**src/rtl/ps2_key_ctrl.sv**
```systemverilog
// ps2_key_ctrl: drains the ps2_keyboard receive FIFO and folds E0/F0 prefixes into single key events.
// Latency: a byte is popped 1 cycle after kb_ready is seen; its event is valid the cycle after the pop.
// Backpressure: ev_valid&&!ev_ready stalls all pops (FIFO absorbs, may overflow -> ovf_flag).
// Optional typematic repeat filter: define PS2_KEY_CTRL_TYPEMATIC_FILTER_EN.

`timescale 1ns/1ps

module ps2_key_ctrl #(
  parameter int TIMEOUT_CYC = 500000,
  parameter int CNT_W       = 8
) (
  input  logic             clk,
  input  logic             rst,
  input  logic [7:0]       kb_data,
  input  logic             kb_ready,
  input  logic             kb_overflow,
  output logic             kb_next_n,
  output logic             ev_valid,
  input  logic             ev_ready,
  output logic [7:0]       ev_code,
  output logic             ev_ext,
  output logic             ev_break,
  output logic [CNT_W-1:0] key_cnt,
  output logic             ovf_flag
);

  // Read sequencer states
  localparam logic [1:0] ST_IDLE = 2'd0;
  localparam logic [1:0] ST_POP  = 2'd1;
  localparam logic [1:0] ST_GAP  = 2'd2;

  // Prefix parser states
  localparam logic [1:0] P_BASE   = 2'd0;
  localparam logic [1:0] P_EXT    = 2'd1;
  localparam logic [1:0] P_BRK    = 2'd2;
  localparam logic [1:0] P_EXTBRK = 2'd3;

  localparam logic [7:0] CODE_EXT = 8'hE0;
  localparam logic [7:0] CODE_BRK = 8'hF0;

  // Timeout counter only has to reach TIMEOUT_CYC-1
  localparam int              TO_W    = (TIMEOUT_CYC > 1) ? $clog2(TIMEOUT_CYC) : 1;
  localparam logic [TO_W-1:0] TO_LAST = TO_W'(TIMEOUT_CYC - 1);

  logic [1:0]      state;
  logic [7:0]      byte_r;
  logic [1:0]      prefix;
  logic [1:0]      prefix_nxt;
  logic [TO_W-1:0] to_cnt;

  logic            is_ext;
  logic            is_brk;
  logic            emit;
  logic            emit_ext;
  logic            emit_brk;
  logic            drop;
  logic            emit_ok;
  logic            pop_cyc;

  assign is_ext  = (byte_r == CODE_EXT);
  assign is_brk  = (byte_r == CODE_BRK);
  assign pop_cyc = (state == ST_POP);

  // Next prefix state and event decode for the byte held in byte_r
  always_comb begin
    prefix_nxt = prefix;
    emit       = 1'b0;
    emit_ext   = 1'b0;
    emit_brk   = 1'b0;
    case (prefix)
      P_BASE: begin
        if (is_ext) begin
          prefix_nxt = P_EXT;
        end else if (is_brk) begin
          prefix_nxt = P_BRK;
        end else begin
          emit = 1'b1;
        end
      end
      P_EXT: begin
        if (is_brk) begin
          prefix_nxt = P_EXTBRK;
        end else if (is_ext) begin
          // repeated E0 keeps waiting for the real code
          prefix_nxt = P_EXT;
        end else begin
          emit       = 1'b1;
          emit_ext   = 1'b1;
          prefix_nxt = P_BASE;
        end
      end
      P_BRK: begin
        // a prefix after F0 is malformed: drop it and resync
        prefix_nxt = P_BASE;
        if (!is_ext && !is_brk) begin
          emit     = 1'b1;
          emit_brk = 1'b1;
        end
      end
      default: begin
        prefix_nxt = P_BASE;
        if (!is_ext && !is_brk) begin
          emit     = 1'b1;
          emit_ext = 1'b1;
          emit_brk = 1'b1;
        end
      end
    endcase
  end

`ifdef PS2_KEY_CTRL_TYPEMATIC_FILTER_EN
  logic [7:0] held_code;
  logic       held_ext;
  logic       held_v;
  logic       held_match;

  assign held_match = held_v && (held_code == byte_r) && (held_ext == emit_ext);

  // Typematic repeats of the currently held key are suppressed
  always_comb begin
    drop = 1'b0;
    if (emit && !emit_brk && held_match) begin
      drop = 1'b1;
    end
  end

  // Track the last pressed key until its release arrives
  always_ff @(posedge clk) begin
    if (rst) begin
      held_code <= 8'h00;
      held_ext  <= 1'b0;
      held_v    <= 1'b0;
    end else if (pop_cyc && emit) begin
      if (!emit_brk) begin
        if (!held_match) begin
          held_code <= byte_r;
          held_ext  <= emit_ext;
          held_v    <= 1'b1;
        end
      end else if (held_match) begin
        held_v <= 1'b0;
      end
    end
  end
`else
  assign drop = 1'b0;
`endif

  assign emit_ok = emit && !drop;

  // Read sequencer: IDLE latches the head byte, POP strobes nextdata_n, GAP lets ready settle
  always_ff @(posedge clk) begin
    if (rst) begin
      state     <= ST_IDLE;
      kb_next_n <= 1'b1;
      byte_r    <= 8'h00;
    end else begin
      case (state)
        ST_IDLE: begin
          if (kb_ready && !ev_valid) begin
            byte_r    <= kb_data;
            kb_next_n <= 1'b0;
            state     <= ST_POP;
          end
        end
        ST_POP: begin
          kb_next_n <= 1'b1;
          state     <= ST_GAP;
        end
        ST_GAP: begin
          state <= ST_IDLE;
        end
        default: begin
          kb_next_n <= 1'b1;
          state     <= ST_IDLE;
        end
      endcase
    end
  end

  // Prefix register, inter-byte timeout and sticky overflow flag
  always_ff @(posedge clk) begin
    if (rst) begin
      prefix   <= P_BASE;
      to_cnt   <= '0;
      ovf_flag <= 1'b0;
    end else begin
      if (kb_overflow) begin
        ovf_flag <= 1'b1;
      end
      if (pop_cyc) begin
        prefix <= prefix_nxt;
        to_cnt <= '0;
      end else if (prefix != P_BASE) begin
        if (to_cnt == TO_LAST) begin
          // the rest of the sequence never came: resync and flag the loss
          prefix   <= P_BASE;
          to_cnt   <= '0;
          ovf_flag <= 1'b1;
        end else begin
          to_cnt <= to_cnt + 1'b1;
        end
      end else begin
        to_cnt <= '0;
      end
    end
  end

  // Event output register with valid/ready hold, plus release counter
  always_ff @(posedge clk) begin
    if (rst) begin
      ev_valid <= 1'b0;
      ev_code  <= 8'h00;
      ev_ext   <= 1'b0;
      ev_break <= 1'b0;
      key_cnt  <= '0;
    end else if (pop_cyc && emit_ok) begin
      // pops only start with ev_valid low, so this never overwrites a pending event
      ev_valid <= 1'b1;
      ev_code  <= byte_r;
      ev_ext   <= emit_ext;
      ev_break <= emit_brk;
      if (emit_brk) begin
        key_cnt <= key_cnt + 1'b1;
      end
    end else if (ev_valid && ev_ready) begin
      ev_valid <= 1'b0;
    end
  end

endmodule

```
**config.mk**
```make
export PLATFORM = ihp-sg13g2
export DESIGN_NAME = ps2_key_ctrl
export DESIGN_NICKNAME = d
export VERILOG_FILES = /design/src/rtl/ps2_key_ctrl.sv
export SDC_FILE = /design/constraint.sdc
export NUM_CORES = 1
export LEC_CHECK = 0
export ABC_AREA = 1
export BUFFER_PORTS_ARGS = -buffer_cell sg13g2_buf_4
export CAP_MARGIN = 15
export CORE_ASPECT_RATIO = 1.5
export CORE_MARGIN = 22
export CORE_UTILIZATION = 60
export DETAILED_ROUTE_END_ITERATION = 6
export MAX_ROUTING_LAYER = Metal4
export PLACE_DENSITY = 0.86
export SYNTH_ARGS = -nofsm -noshare
export SYNTH_HDL_FRONTEND = slang
export SYNTH_SLANG_ARGS = --single-unit
```
**constraint.sdc**
```tcl
create_clock -name clk -period 2.3 [get_ports clk]
set_clock_uncertainty 0.1 [all_clocks]
set_input_delay 0.23 -clock clk [delete_from_list [all_inputs] [get_ports clk]]
set_output_delay 0.23 -clock clk [all_outputs]
set_load 0.02 [all_outputs]
```
**ihp-sg13g2_excerpts/config.mk**
```make
# Some lines of ihp-sg13g2/config.mk
# The design's config.mk overrides what is set with ?=.
export DONT_USE_CELLS += \
sg13g2_lgcp_1 \
sg13g2_sighold \
sg13g2_slgcp_1 \
sg13g2_dfrbp_2
export IO_PLACER_V ?= Metal2
export IO_PLACER_H ?= Metal3
export MIN_ROUTING_LAYER    ?= Metal2
export MAX_ROUTING_LAYER    ?= Metal5
```
**ihp-sg13g2_excerpts/tech.lef**
```lef
# Some lines of ihp-sg13g2/lef/sg13g2_tech.lef
LAYER Metal2
  TYPE ROUTING ;
  DIRECTION VERTICAL ;
  PITCH 0.48 ;
  WIDTH 0.20 ;
END Metal2
LAYER Metal3
  TYPE ROUTING ;
  DIRECTION HORIZONTAL ;
  PITCH 0.42 ;
  WIDTH 0.20 ;
END Metal3
LAYER Metal4
  TYPE ROUTING ;
  DIRECTION VERTICAL ;
  PITCH 0.48 ;
  WIDTH 0.20 ;
END Metal4
LAYER Metal5
  TYPE ROUTING ;
  DIRECTION HORIZONTAL ;
  PITCH 0.42 ;
  WIDTH 0.20 ;
END Metal5
# Some lines of ihp-sg13g2/lef/sg13g2_stdcell.lef
SITE CoreSite
  CLASS CORE ;
  SIZE 0.48 BY 3.78 ;
END CoreSite
```
**ihp-sg13g2_excerpts/setRC.tcl**
```tcl
# Some lines of ihp-sg13g2/setRC.tcl
# Resistance in kohm and capacitance in pF, per um of wire. Final timing uses extracted values instead.
set_layer_rc -layer Metal2 -resistance 2.53519E-03 -capacitance 1.69121E-04
set_layer_rc -layer Metal3 -resistance 1.54329E-03 -capacitance 1.82832E-04
set_layer_rc -layer Metal4 -resistance 6.31424E-04 -capacitance 1.66454E-04
set_layer_rc -layer Metal5 -resistance 6.84051E-04 -capacitance 8.57431E-05
set_wire_rc -signal -resistance 2.07259E-03 -capacitance 1.73072E-04
set_wire_rc -clock -resistance 2.48603E-03 -capacitance 1.44812E-04
```
**ihp-sg13g2_excerpts/cells.lib**
```liberty
/* An excerpt, not the whole library; the values are those that the flow read. Cells: for some kinds
   of gate, the type with the most total area after synthesis (run 1). Some cells of the worst setup
   path after layout (run 1) are included. Delay tables are given for some arcs of that path, cut to
   the rows and columns near its slews and loads. The other tables are samples, cut to their first
   index points. Other cells, attributes and tables are omitted. */
/* ihp-sg13g2/lib/sg13g2_stdcell_typ_1p20V_25C.lib */
library (sg13g2_stdcell_typ_1p20V_25C) {
  delay_model : table_lookup;
  capacitive_load_unit (1,pf);
  leakage_power_unit : "1pW";
  time_unit : "1ns";
  voltage_unit : "1V";
  nom_temperature : 25;
  nom_voltage : 1.2;
  operating_conditions (sg13g2_stdcell_typ_1p20V_25C) {
    process : 1;
    temperature : 25;
    voltage : 1.2;
  }
  lu_table_template (TIMING_DELAY_7x7ds1) {
    variable_1 : input_net_transition;
    variable_2 : total_output_net_capacitance;
  }
  power_lut_template (passive_POWER_7x1ds1) {
    variable_1 : input_transition_time;
  }
  cell (sg13g2_a21oi_1) {
    area : 9.072;
    cell_leakage_power : 114.477;
    pin (Y) {
      direction : "output";
      function : "!((A1*A2)+B1)";
    }
    pin (A1) {
      direction : "input";
      capacitance : 0.00301392;
      rise_capacitance : 0.00298592;
      fall_capacitance : 0.00304192;
    }
    pin (A2) {
      direction : "input";
      capacitance : 0.00304949;
      rise_capacitance : 0.00309582;
      fall_capacitance : 0.00300316;
    }
    pin (B1) {
      direction : "input";
      capacitance : 0.00287829;
      rise_capacitance : 0.0029488;
      fall_capacitance : 0.00280779;
    }
  }
  cell (sg13g2_dfrbpq_1) {
    area : 48.9888;
    cell_leakage_power : 510.516;
    pin (Q) {
      direction : "output";
      function : "IQ";
      timing () {
        related_pin : "CLK";
        timing_sense : non_unate;
        timing_type : rising_edge;
        cell_rise (TIMING_DELAY_7x7ds1) {
          index_1 ("0.0186, 0.0966, 0.174");
          index_2 ("0.001, 0.0234");
          values ( \
            "0.156312, 0.221556", \
            "0.193883, 0.259702", \
            "0.219552, 0.28525" \
          );
        }
      }
    }
    pin (CLK) {
      direction : "input";
      capacitance : 0.00276968;
      rise_capacitance : 0.00296935;
      fall_capacitance : 0.00253673;
      internal_power () {
        rise_power (passive_POWER_7x1ds1) {
          index_1 ("0.0186, 0.0966, 0.174");
          values ( \
            "0.0110468, 0.0106605, 0.0106869" \
          );
        }
      }
    }
    pin (D) {
      direction : "input";
      capacitance : 0.00141962;
      rise_capacitance : 0.00140953;
      fall_capacitance : 0.00142972;
    }
    pin (RESET_B) {
      direction : "input";
      capacitance : 0.00508666;
      rise_capacitance : 0.00509659;
      fall_capacitance : 0.00507838;
    }
    ff (IQ,IQN) {
      clear : "RESET_B'";
      clocked_on : "CLK";
      next_state : "D";
    }
  }
  cell (sg13g2_nand2_2) {
    area : 10.8864;
    pin (Y) {
      direction : "output";
      function : "!(A*B)";
      timing () {
        related_pin : "A";
        timing_sense : negative_unate;
        timing_type : combinational;
        cell_fall (TIMING_DELAY_7x7ds1) {
          index_1 ("0.174, 0.3294");
          index_2 ("0.001, 0.0468, 0.078");
          values ( \
            "0.0604594, 0.205843, 0.277278", \
            "0.0763355, 0.262417, 0.345925" \
          );
        }
      }
    }
    pin (A) {
      direction : "input";
      capacitance : 0.00559162;
      rise_capacitance : 0.00568422;
      fall_capacitance : 0.00549903;
    }
    pin (B) {
      direction : "input";
      capacitance : 0.00571313;
      rise_capacitance : 0.00595231;
      fall_capacitance : 0.00547395;
    }
  }
  cell (sg13g2_nor2_1) {
    area : 7.2576;
    cell_leakage_power : 82.9235;
    pin (Y) {
      direction : "output";
      function : "!(A+B)";
      timing () {
        related_pin : "B";
        timing_sense : negative_unate;
        timing_type : combinational;
        cell_rise (TIMING_DELAY_7x7ds1) {
          index_1 ("0.0186, 0.0966");
          index_2 ("0.001, 0.0234, 0.039");
          values ( \
            "0.0354437, 0.167884, 0.257977", \
            "0.0583183, 0.203188, 0.293381" \
          );
        }
      }
    }
    pin (A) {
      direction : "input";
      capacitance : 0.00304068;
      rise_capacitance : 0.00301218;
      fall_capacitance : 0.00306918;
    }
    pin (B) {
      direction : "input";
      capacitance : 0.00291906;
      rise_capacitance : 0.00299277;
      fall_capacitance : 0.00284534;
    }
  }
  cell (sg13g2_nor2b_1) {
    area : 9.072;
    pin (Y) {
      direction : "output";
      function : "!(A+!B_N)";
      timing () {
        related_pin : "A";
        timing_sense : negative_unate;
        timing_type : combinational;
        cell_rise (TIMING_DELAY_7x7ds1) {
          index_1 ("0.0186, 0.0966");
          index_2 ("0.001, 0.0234");
          values ( \
            "0.035322, 0.168088", \
            "0.0582541, 0.20336" \
          );
        }
      }
    }
    pin (A) {
      direction : "input";
      capacitance : 0.00292348;
      rise_capacitance : 0.00299738;
      fall_capacitance : 0.00284958;
    }
    pin (B_N) {
      direction : "input";
      capacitance : 0.00226593;
      rise_capacitance : 0.00229613;
      fall_capacitance : 0.00223574;
    }
  }
}
```
The excerpt's cells in the synthesized netlist (run 1)
cells by type
  cell type                      number  total area (µm²)
  dfrbpq_1                       52      2,547.4
  nor2_1                         34      246.8
  a21oi_1                        23      208.7
  nor2b_1                        8       72.6
  nand2_2                        1       10.9
  types not in the excerpt (19)  136     1,130.4
  all cells                      254     4,216.7

Worst setup path after layout (run 1), arc by arc
Loads are pin plus wire capacitance. Wire resistance can move a delay away from a plain table lookup.

start of the path
  path type = register to register
  launch clock arrival = 0.2261 ns

arcs
  cell type  arc     transitions  input wire delay (ns)  input slew (ns)  load capacitance (pF)  cell delay (ns)  output arrival (ns)
  dfrbpq_1   CLK->Q  rise->rise   0.0000                 0.0450           0.0180                 0.2184           0.4445
  nand3_1    B->Y    rise->fall   0.0002                 0.0808           0.0139                 0.1557           0.6004
  nor3_2     C->Y    fall->rise   0.0001                 0.1369           0.0182                 0.1602           0.7607
  nand4_1    A->Y    rise->fall   0.0001                 0.1558           0.0150                 0.2210           0.9818
  nor3_2     C->Y    fall->rise   0.0002                 0.2052           0.0156                 0.1635           1.1455
  nand4_1    A->Y    rise->fall   0.0001                 0.1502           0.0128                 0.1994           1.3450
  nor3_2     C->Y    fall->rise   0.0001                 0.1818           0.0225                 0.1933           1.5384
  nand2_2    A->Y    rise->fall   0.0003                 0.1861           0.0075                 0.0828           1.6215
  nor2b_1    A->Y    fall->rise   0.0001                 0.0603           0.0069                 0.0844           1.7060
  nor2_1     B->Y    rise->fall   0.0000                 0.0792           0.0077                 0.0596           1.7656
  nor2_1     B->Y    fall->rise   0.0001                 0.0409           0.0066                 0.0763           1.8421

at the end point
  arrival = 1.8422 ns
  required time = 2.3003 ns
  slack = 0.4582 ns

==> results of run 1 <==
[worst register-to-register path, stage delays in order (launching register included)]
cell      delay, ns
dfrbpq_1       0.22
nand3_1        0.16
nor3_2         0.16
nand4_1        0.22
nor3_2         0.16
nand4_1        0.20
nor3_2         0.19
nand2_2        0.08
nor2b_1        0.08
nor2_1         0.06
nor2_1         0.08
[where the power goes]
group	internal, uW	switching (uW)	total (uW)
sequential	1250	9.24	1260
clock	149	183	332
combinational	37.8	55.8	93.6
total	1440	248	1690
[final cells by class]
type                       instances  area [um2]
timing repair buffer              41       537.1
fill                             284        1466
clock inverter                     4       21.77
multi-input combinational        156        1404
tie                               52       377.4
sequential                        52        2547
clock buffer                       9       130.6
inverter                          39       214.1
[cell usage in the layout, fill, tap and decap left out, drive strengths merged, types with 2 or more instances in the layout]
master   n
nand2b   3
nand2   17
nor3    29
a21oi   23
nor2b   11
tiehi   52
nor4     3
nor2    36
buf     50
o21ai   22
nand4    6
dfrbpq  52
nand3    2
inv     43
[flip-flops by register name (all words and copies together), names as in the netlist]
| signal | count |
|---|---|
| byte_r | 8 |
| ev_break | 1 |
| ev_code | 8 |
| ev_ext | 1 |
| ev_valid | 1 |
| kb_next_n | 1 |
| key_cnt | 8 |
| ovf_flag | 1 |
| prefix | 2 |
| state | 2 |
| to_cnt | 19 |
[path summary, 6_finish.rpt]
check                to  slack (ns)  cells after the start
max reg2reg  to_cnt[17]        0.46                     10
min reg2reg  ev_code[2]        0.20                      2
max          to_cnt[17]        0.46                     10
min          key_cnt[2]        0.07                      2
[metal layers]
layer / global-route usage (%) / part of all wire, % / vias up
Metal1: - / - / 1017
Metal2: 17.02 / 63 / 760
Metal3: 7.406 / 35 / 31
Metal4: 0.1154 / 2.7 / 0
Metal5: - / 0 / -
[logic make-up after synthesis]
family / Yosys count
buffers and inverters: 45
AO/OA/AOI/OAI: 46
flip-flops: 52
XOR/XNOR: 1
AND/OR/NAND/NOR: 109
other: 1
[per-stage QoR]
step / hold slack [ns] / cell area, um2 / setup slack [ns]
final: 0.06979 / 5233 / 0.4582
after global routing: 0.04896 / 5233 / 0.2312
after CTS: 0.05589 / 5233 / 0.4497
after detailed placement: 0.1910 / 5080 / 0.4760
after floorplan: 0.1602 / 4587 / 0.7249
after global placement: 0.1733 / 5080 / 0.4915
==> impl_metrics.yaml, run 1 <==
pwr:
  power.leakage_uw: 0.1191
  power_density_mw_per_mm2: 322.8
  ir_worst_vdd_v: 0.002186
  power_uw: 1689
yosys:
  syn_inst: 254
  synth.top_cells.by_area: "dfrbpq_1, nor2_1, nor3_1"
  synthDominantCellAreaShare_pct: 60.41
  synth-main-ff-cell: "dfrbpq_1"
  synth_seq_area_share_pct: 60.41
  synth_top_area_cell: "dfrbpq_1"
  synth_cell_types: 24
  post_synth_instance_area_mm2: 0.004217
  leading_cell_type_by_number_of_instances_after_synthesis: "dfrbpq_1"
  largest_family_of_logic_cells_by_synthesized_area: "simple AND/OR/NAND/NOR gates"
  list_of_most_frequent_post_synthesis_cells: "dfrbpq_1, inv_1, nor2_1, nor3_1, a21oi_1"
  synth-compound-area-share_pct: 9.983
  postSynthAreaPerCell_um2: 16.60
  mux_cell_area_share_after_synthesis_pct: 0
  ys_seq_elements: 52
  synth-simple-area-share_pct: 22.98
  synthXorXnorAreaFrac_pct: 0.3442
  yosysWarnings: 1
placed_design:
  buffer_ports.inserted: 33
  dp.final_hpwl_mm: 5.312
  routabilityCongestion: 0.6087
  dp_cells: 340
floorplan:
  design.core.area_mm2: 0.006699
  die_width_um: 112.5
  design.die.area_mm2: 0.01649
  floorplan.die.height_um: 146.7
  number_of_primary_i_o_pins: 34
  n_tap_cell: 0
  placementRows: 26
  start_util_pct: 62.95
setup_path:
  critical_path.endpoint_type: "register"
  worstSetupStartpointType: "register"
  critical_path_class: "register to register"
  crit_path_most_repeated_cell: "nor3_2"
  regToRegStartpoint: "to_cnt[0]"
  critPathMaxFanout: 5
  crit_chain: "nand3_1 > nor3_2 > nand4_1 > nor3_2 > nand4_1 > nor3_2 > nand2_2 > nor2b_1 > nor2_1 > nor2_1"
  timing.critical_path.required_ns: 2.30
  critPathBufInv: 0
  critical-path-slowest-cell: "dfrbpq_1"
  worst-endpoint-arrival_ns: 1.84
  cp_top_family: "simple AND/OR/NAND/NOR gates"
  worst_path_largest_cell_delay_ns: 0.22
  worst_setup_path_startpoint: "to_cnt[0]"
clocking:
  clock_sinks: 52
  cts_buffer_depth: 2
  cts_hold_repair.buffers: 0
  cts_inserted_buffers: 9
  worstSkewPairLatency_ns: 0.23
  cts_tree: "done"
  clkTransAtPathRegs_ns: 0.05
  cts_setup_buffers: 0
  clk_root_buf: "buf_4"
  cts_repair_resize_count: 0
  htreeDepth: 3
sta:
  timing.final.hold_violations: 0
  finalSetupViolations: 0
  setup_repair_after_global_routing_missed_its_margin: "no"
  maxSlewHeadroom_pct: 88.99
  max_freq_mhz: 542.9
  setup_total_negative_slack_ns: 0
  maxSlewViolCount: 0
  worstMarginPinSlew_ns: 0.2759
  final_period_minus_worst_setup_slack_ns: 1.842
  fin_crit_sh_pct: 80.08
  drv_fanout: 0
global_route:
  number_of_antenna_violations_at_the_first_check_in_global_routing: 0
  grt_start_max_net_pins: 9
  grt_first_pass_wirelength_mm: 10.56
  groute.usage.overall_pct: 8.110
  first_global_vias: 1774
  global_route.overflow_total: 0
detailed_routing:
  vias: 1808
  wl_metal3_mm: 2.252
  post_route_antenna_net_violation_count: 0
  drtIter0Drc: 70
  route.final.wire_length_mm: 6.489
  detail_route.vias_per_cell: 5.122
  drtPass1Iterations: 4
  drc: 0
  metal4RoutedLength_um: 176
  avgRoutedWirePerCell_um: 18.38
  routedLengthmetal2_mm: 4.061
job:
  max_cap_violations: 0
finish:
  fin_util_pct: 78.11
  area_delta_synth_final_pct: 24.10
  num_antenna_cells: 0
  net_count_final: 364
  post_route_cells_drive_above_1_share_pct: 15.01
  final_cell_count_no_fill: 353
run_status:
  outcome: "finished, final reports clean"
worst_hold_path:
  hold_path_class: "input port to register"
  hp-start: "rst"
Note: power is estimated with default switching activity, not from simulation.
==> run 2: changes to the inputs <==
CORE_UTILIZATION = 56   (was 60)
PLACE_DENSITY = 0.81   (was 0.86)
clock period = 1.7 ns   (was 2.3 ns; I/O delays follow)
==> run 2 against run 1 <==
Count of clock-buffer cells in the layout is the same. Cell count is 4.0% higher. Total power rose by 36%. Critical path type unchanged. Critical endpoint is now to_cnt[18]. Largest power group unchanged. Core utilization shrank 3.7 points. Non-clock buffer count grew 14. Highest routed layer unchanged.
==> impl_metrics.yaml, run 2 (synthesis results as in run 1) <==
finish:
  register_bank_with_the_most_flops: "to_cnt"
  post_route_cells_drive_above_1_share_pct: 16.08
  final_cell_mix: "tiehi, dfrbpq_1, inv_1, buf_4, nor2_1"
  layout.cells.most_common: "tiehi"
  num_antenna_cells: 0
  net_count_final: 378
  fin_util_pct: 74.40
  post-route-cell-area_mm2: 0.005358
  filler_cell_count: 344
  largest_reg_flops: 19
  area_delta_synth_final_pct: 27.07
floorplan:
  die_width_um: 114.9
  n_tap_cell: 0
  number_of_primary_i_o_pins: 34
  floorplan.die.height_um: 150.3
  start_util_pct: 58.55
  placementRows: 27
  design.core.area_mm2: 0.007201
  design.die.area_mm2: 0.01726
global_route:
  grt_first_pass_wirelength_mm: 11.20
  groute.usage.overall_pct: 8.411
  grt_start_max_net_pins: 9
  number_of_antenna_violations_at_the_first_check_in_global_routing: 0
  global_route.overflow_total: 0
  first_global_vias: 1924
setup_path:
  critical_path_class: "register to register"
  end_of_the_worst_register_to_register_path: "to_cnt[18]"
  critical_path.endpoint_type: "register"
  regToRegStartpoint: "to_cnt[1]"
  timing.critical_path.required_ns: 1.72
  regToRegSetupSlack_ns: 0.06
  worst-endpoint-arrival_ns: 1.66
  critPathMaxFanout: 4
  worst_setup_path_startpoint: "to_cnt[1]"
  worstSetupStartpointType: "register"
  logic_depth_of_the_worst_register_to_register_path: 10
run_status:
  outcome: "finished, final reports clean"
job:
  max_cap_violations: 0
clocking:
  clock_sinks: 52
  worstSkewPairLatency_ns: 0.23
  clk_root_buf: "buf_4"
  htreeDepth: 3
  cts_inserted_buffers: 9
  clkTransAtPathRegs_ns: 0.05
  cts_tree: "done"
  cts_buffer_depth: 2
placed_design:
  placed_cell_area_mm2: 0.005153
  dp.final_hpwl_mm: 5.463
  routabilityCongestion: 0.6089
  buffer_ports.inserted: 33
sta:
  drv_fanout: 0
  finalSetupViolations: 0
  worstMarginPinSlew_ns: 0.2171
  timing.final.hold_violations: 0
  maxSlewViolCount: 0
  fin_crit_sh_pct: 96.40
  setup_repair_after_global_routing_missed_its_margin: "yes"
  max_freq_mhz: 610.2
  final_period_minus_worst_setup_slack_ns: 1.639
  maxSlewHeadroom_pct: 91.34
worst_hold_path:
  hp-start: "kb_data[7]"
  timing.hold.worst_endpoint: "byte_r[7]"
  hold_path_class: "input port to register"
  whs_path_depth: 3
detailed_routing:
  drtIter0Drc: 71
  avgRoutedWirePerCell_um: 18.87
  route.final.wire_length_mm: 6.925
  detail_route.vias_per_cell: 5.082
  drc: 0
  drtPass1Iterations: 4
  vias: 1865
  post_route_antenna_net_violation_count: 0
pwr:
  ir_worst_vdd_v: 0.003825
  power.leakage_uw: 0.1389
  power_density_mw_per_mm2: 429.1
-- run 2: worst max-delay path by stage --
| stage | to | slack, ns | cells after the start |
|---|---|---|---|
| final | to_cnt[18] | 0.06 | 10 |
| after global routing | to_cnt[18] | -0.06 | 9 |
| after CTS | to_cnt[18] | 0.07 | 9 |
| after detailed placement | to_cnt[18] | 0.1 | 9 |
| after global placement | to_cnt[18] | 0.13 | 9 |
| after floorplan | to_cnt[18] | 0.12 | 9 |
-- run 2: area by class of cell --
type	count	area, um2	area share [%]
timing repair buffer	55	638.7	11.92
inverter	39	214.1	3.996
tie	52	377.4	7.044
clock buffer	9	130.6	2.438
multi-input combinational	156	1422	26.55
clock inverter	4	21.77	0.4064
sequential	52	2553	47.65
-- run 2: where the power goes --
| part | total (uW) | internal, uW | switching (uW) |
|---|---|---|---|
| registers | 1710 | 1700 | 12.6 |
| logic | 131 | 53.7 | 77.2 |
| clock network | 459 | 202 | 257 |
-- run 2: layer usage --
layer / up-vias / GRT usage, % / routed length [um]
Metal1: 1049 / - / -
Metal2: 786 / 16.73 / 4177
Metal3: 30 / 8.287 / 2535
Metal4: 0 / 0.2535 / 212
Metal5: - / - / 0
-- run 2: per-stage QoR --
step / worst slack [ns] / hold WS (ns) / power [uW] / TNS, ns / std cells
final: 0.06121 / 0.03987 / 2299 / 0 / 367
after global routing: -0.06102 / 0.02226 / 2381 / -0.1472 / 367
after CTS: 0.07327 / 0.02327 / 2314 / 0 / 363
after detailed placement: 0.09650 / 0.1802 / 1862 / 0 / 350
after global placement: 0.1304 / 0.1718 / 1860 / 0 / 350
after floorplan: 0.1249 / 0.1287 / 1799 / 0 / 305
-- run 2: critical path, cell delays in order, from the launching register on --
cell	delay (ns)
dfrbpq_2	0.20
nand3_1	0.13
nor3_2	0.12
nand4_1	0.22
nor3_2	0.12
nand4_1	0.15
nor3_2	0.18
buf_1	0.12
nand4_1	0.09
nand2_1	0.07
nor2b_2	0.03
-- run 2: timing repair --
| action | in CTS | in global routing |
|---|---|---|
| resized for setup | 0 | 6 |
| endpoints found under the setup margin | 0 | 22 |
| hold buffers | 0 | 0 |
| setup buffers | 0 | 4 |
==> run 3: changes to the inputs <==
CORE_UTILIZATION = 51   (was 56)
PLACE_DENSITY = 0.77   (was 0.81)
clock period = 1.4 ns   (was 1.7 ns; I/O delays follow)
==> run 3 against run 2 <==
Worst setup slack worse by 0.21 ns. Register-to-register slack worse by 0.21 ns. Critical path type unchanged. First-iteration DRC count increased by 23%. Non-clock buffer count grew 35. Combinational power rose by 39%. Largest cell class unchanged. Sequential power up 22%. The run now ends with negative setup slack unresolved.
==> impl_metrics.yaml, run 3 (synthesis results as in run 1) <==
global_route:
  grt_start_max_net_pins: 9
  grt_first_pass_wirelength_mm: 11.87
  first_global_vias: 1945
  number_of_antenna_violations_at_the_first_check_in_global_routing: 0
  global_route.overflow_total: 0
  groute.usage.overall_pct: 8.148
clocking:
  htreeDepth: 3
  worstSkewPairLatency_ns: 0.23
  cts_buffer_depth: 2
  clkTransAtPathRegs_ns: 0.05
  cts_inserted_buffers: 9
  clk_root_buf: "buf_4"
  clock_sinks: 52
  cts_tree: "done"
pwr:
  power_uw: 2854
  power_density_mw_per_mm2: 490.8
  ir_worst_vdd_v: 0.005219
  power.leakage_uw: 0.1761
floorplan:
  floorplan.die.height_um: 155.4
  design.die.area_mm2: 0.01837
  placementRows: 29
  n_tap_cell: 0
  number_of_primary_i_o_pins: 34
  die_width_um: 118.2
  design.core.area_mm2: 0.008103
  start_util_pct: 52.04
setup_path:
  critical-path-slowest-cell: "dfrbpq_1"
  crit_chain: "nand3_1 > nor3_2 > nand4_1 > nor3_2 > nand4_1 > nor3_2 > nand3_1 > nand2b_2 > nor2b_2"
  logic_depth_of_the_worst_register_to_register_path: 9
  crit_path_most_repeated_cell: "nor3_2"
  worst_path_largest_cell_delay_ns: 0.19
  critPathMaxFanout: 4
  worst-endpoint-arrival_ns: 1.56
  timing.critical_path.required_ns: 1.42
  worstSetupStartpointType: "register"
  critical_path_class: "register to register"
  critical_path.endpoint_type: "register"
job:
  max_cap_violations: 0
detailed_routing:
  vias: 1993
  detail_route.vias_per_cell: 4.921
  topRoutingLayerUsed: "Metal4"
  metal4RoutedLength_um: 141
  route.final.wire_length_mm: 7.378
  drc: 0
  routedLengthmetal2_mm: 4.614
  wl_metal3_mm: 2.622
  drtIter0Drc: 87
  post_route_antenna_net_violation_count: 0
  avgRoutedWirePerCell_um: 18.22
  drtPass1Iterations: 4
finish:
  num_antenna_cells: 0
  final_cell_mix: "tiehi, dfrbpq_1, buf_1"
  multi_input_comb_area_mm2: 0.001484
  post_route_cells_drive_above_1_share_pct: 21.73
  net_count_final: 413
  area.sequential_mm2: 0.002553
  largest_reg_flops: 19
  filler_cell_count: 383
  layout.cells.most_common: "tiehi"
  area_delta_synth_final_pct: 37.91
  register_bank_with_the_most_flops: "to_cnt"
sta:
  finalSetupViolations: 7
  setup_repair_after_global_routing_missed_its_margin: "yes"
  max_freq_mhz: 647.2
  maxSlewHeadroom_pct: 90.02
  fin_crit_sh_pct: 110.4
  maxSlewViolCount: 0
  drv_fanout: 0
  timing.final.hold_violations: 0
  worstMarginPinSlew_ns: 0.2504
  final_period_minus_worst_setup_slack_ns: 1.545
  postLayoutSetupSlackWorst_ns: -0.1451
placed_design:
  dp.final_hpwl_mm: 5.557
  buffer_ports.inserted: 33
  routabilityCongestion: 0.6235
  preCtsSetupSlack_ns: -0.1163
worst_hold_path:
  whs_path_depth: 3
  hold_path_class: "input port to register"
run_status:
  outcome: "finished with violations"
  failed_checks: "negative setup slack"
-- run 3: cell types whose count changed in the layout (fill, tap and decap cells not counted), sizes merged --
cell         before  now
dlygate4sd3       0    7
buf              64   95
-- run 3: per-stage QoR --
| stage | cells | hold slack [ns] | cell area, um2 | setup TNS [ns] | utilization, % |
|---|---|---|---|---|---|
| 4_1_cts | 389 | 0.004522 | 5577 | -0.6003 | 68.83 |
| 5_1_grt | 405 | 0.007458 | 5815 | -2.735 | 71.76 |
| 6_report | 405 | 0.01579 | 5815 | -0.5631 | 71.76 |
| 3_3_place_gp | 364 | 0.1838 | 5284 | -0.1916 | 65.20 |
| 3_5_place_dp | 364 | 0.1852 | 5284 | -0.4793 | 65.20 |
| 2_1_floorplan | 305 | 0.09872 | 4609 | -0.4819 | - |
-- run 3: worst max-delay path: cells and delay by family (launching register included) --
kind	cells	cell delay (ns)
and+or+nand+nor	9	1.15
DFF	1	0.19
-- run 3: layout make-up --
class	count	share of cell area, %
Sequential cell	52	43.90
Multi-Input combinational cell	156	25.52
Timing Repair Buffer	90	17.04
Tie cell	52	6.490
Inverter	39	4.056
Clock buffer	12	2.621
Clock inverter	4	0.3744
-- run 3: final timing paths --
check	from	to	slack [ns]
setup / recovery	to_cnt[2]	to_cnt[18]	-0.15
hold / removal	kb_data[1]	byte_r[1]	0.02
setup reg to reg	to_cnt[2]	to_cnt[18]	-0.15
hold reg to reg	ev_ext	ev_ext	0.20
-- run 3: repair_timing --
action / CTS / global route
hold buffers: 4 / 3
endpoints found under the hold margin: 8 / 3
setup buffers: 5 / 13
gates resized for setup: 4 / 22
endpoints found under the setup margin: 8 / 24
pin swaps: 3 / 5
-- run 3: power breakdown --
group | switching [uW] | internal, uW
Clock | 325 | 270
Combinational | 101 | 80.8
Sequential | 16.2 | 2060
-- run 3: per-layer routing --
metal,vias to the layer above,track usage [%]
Metal5,-,-
Metal2,831,17.03
Metal1,1121,-
Metal4,0,0
Metal3,41,7.605
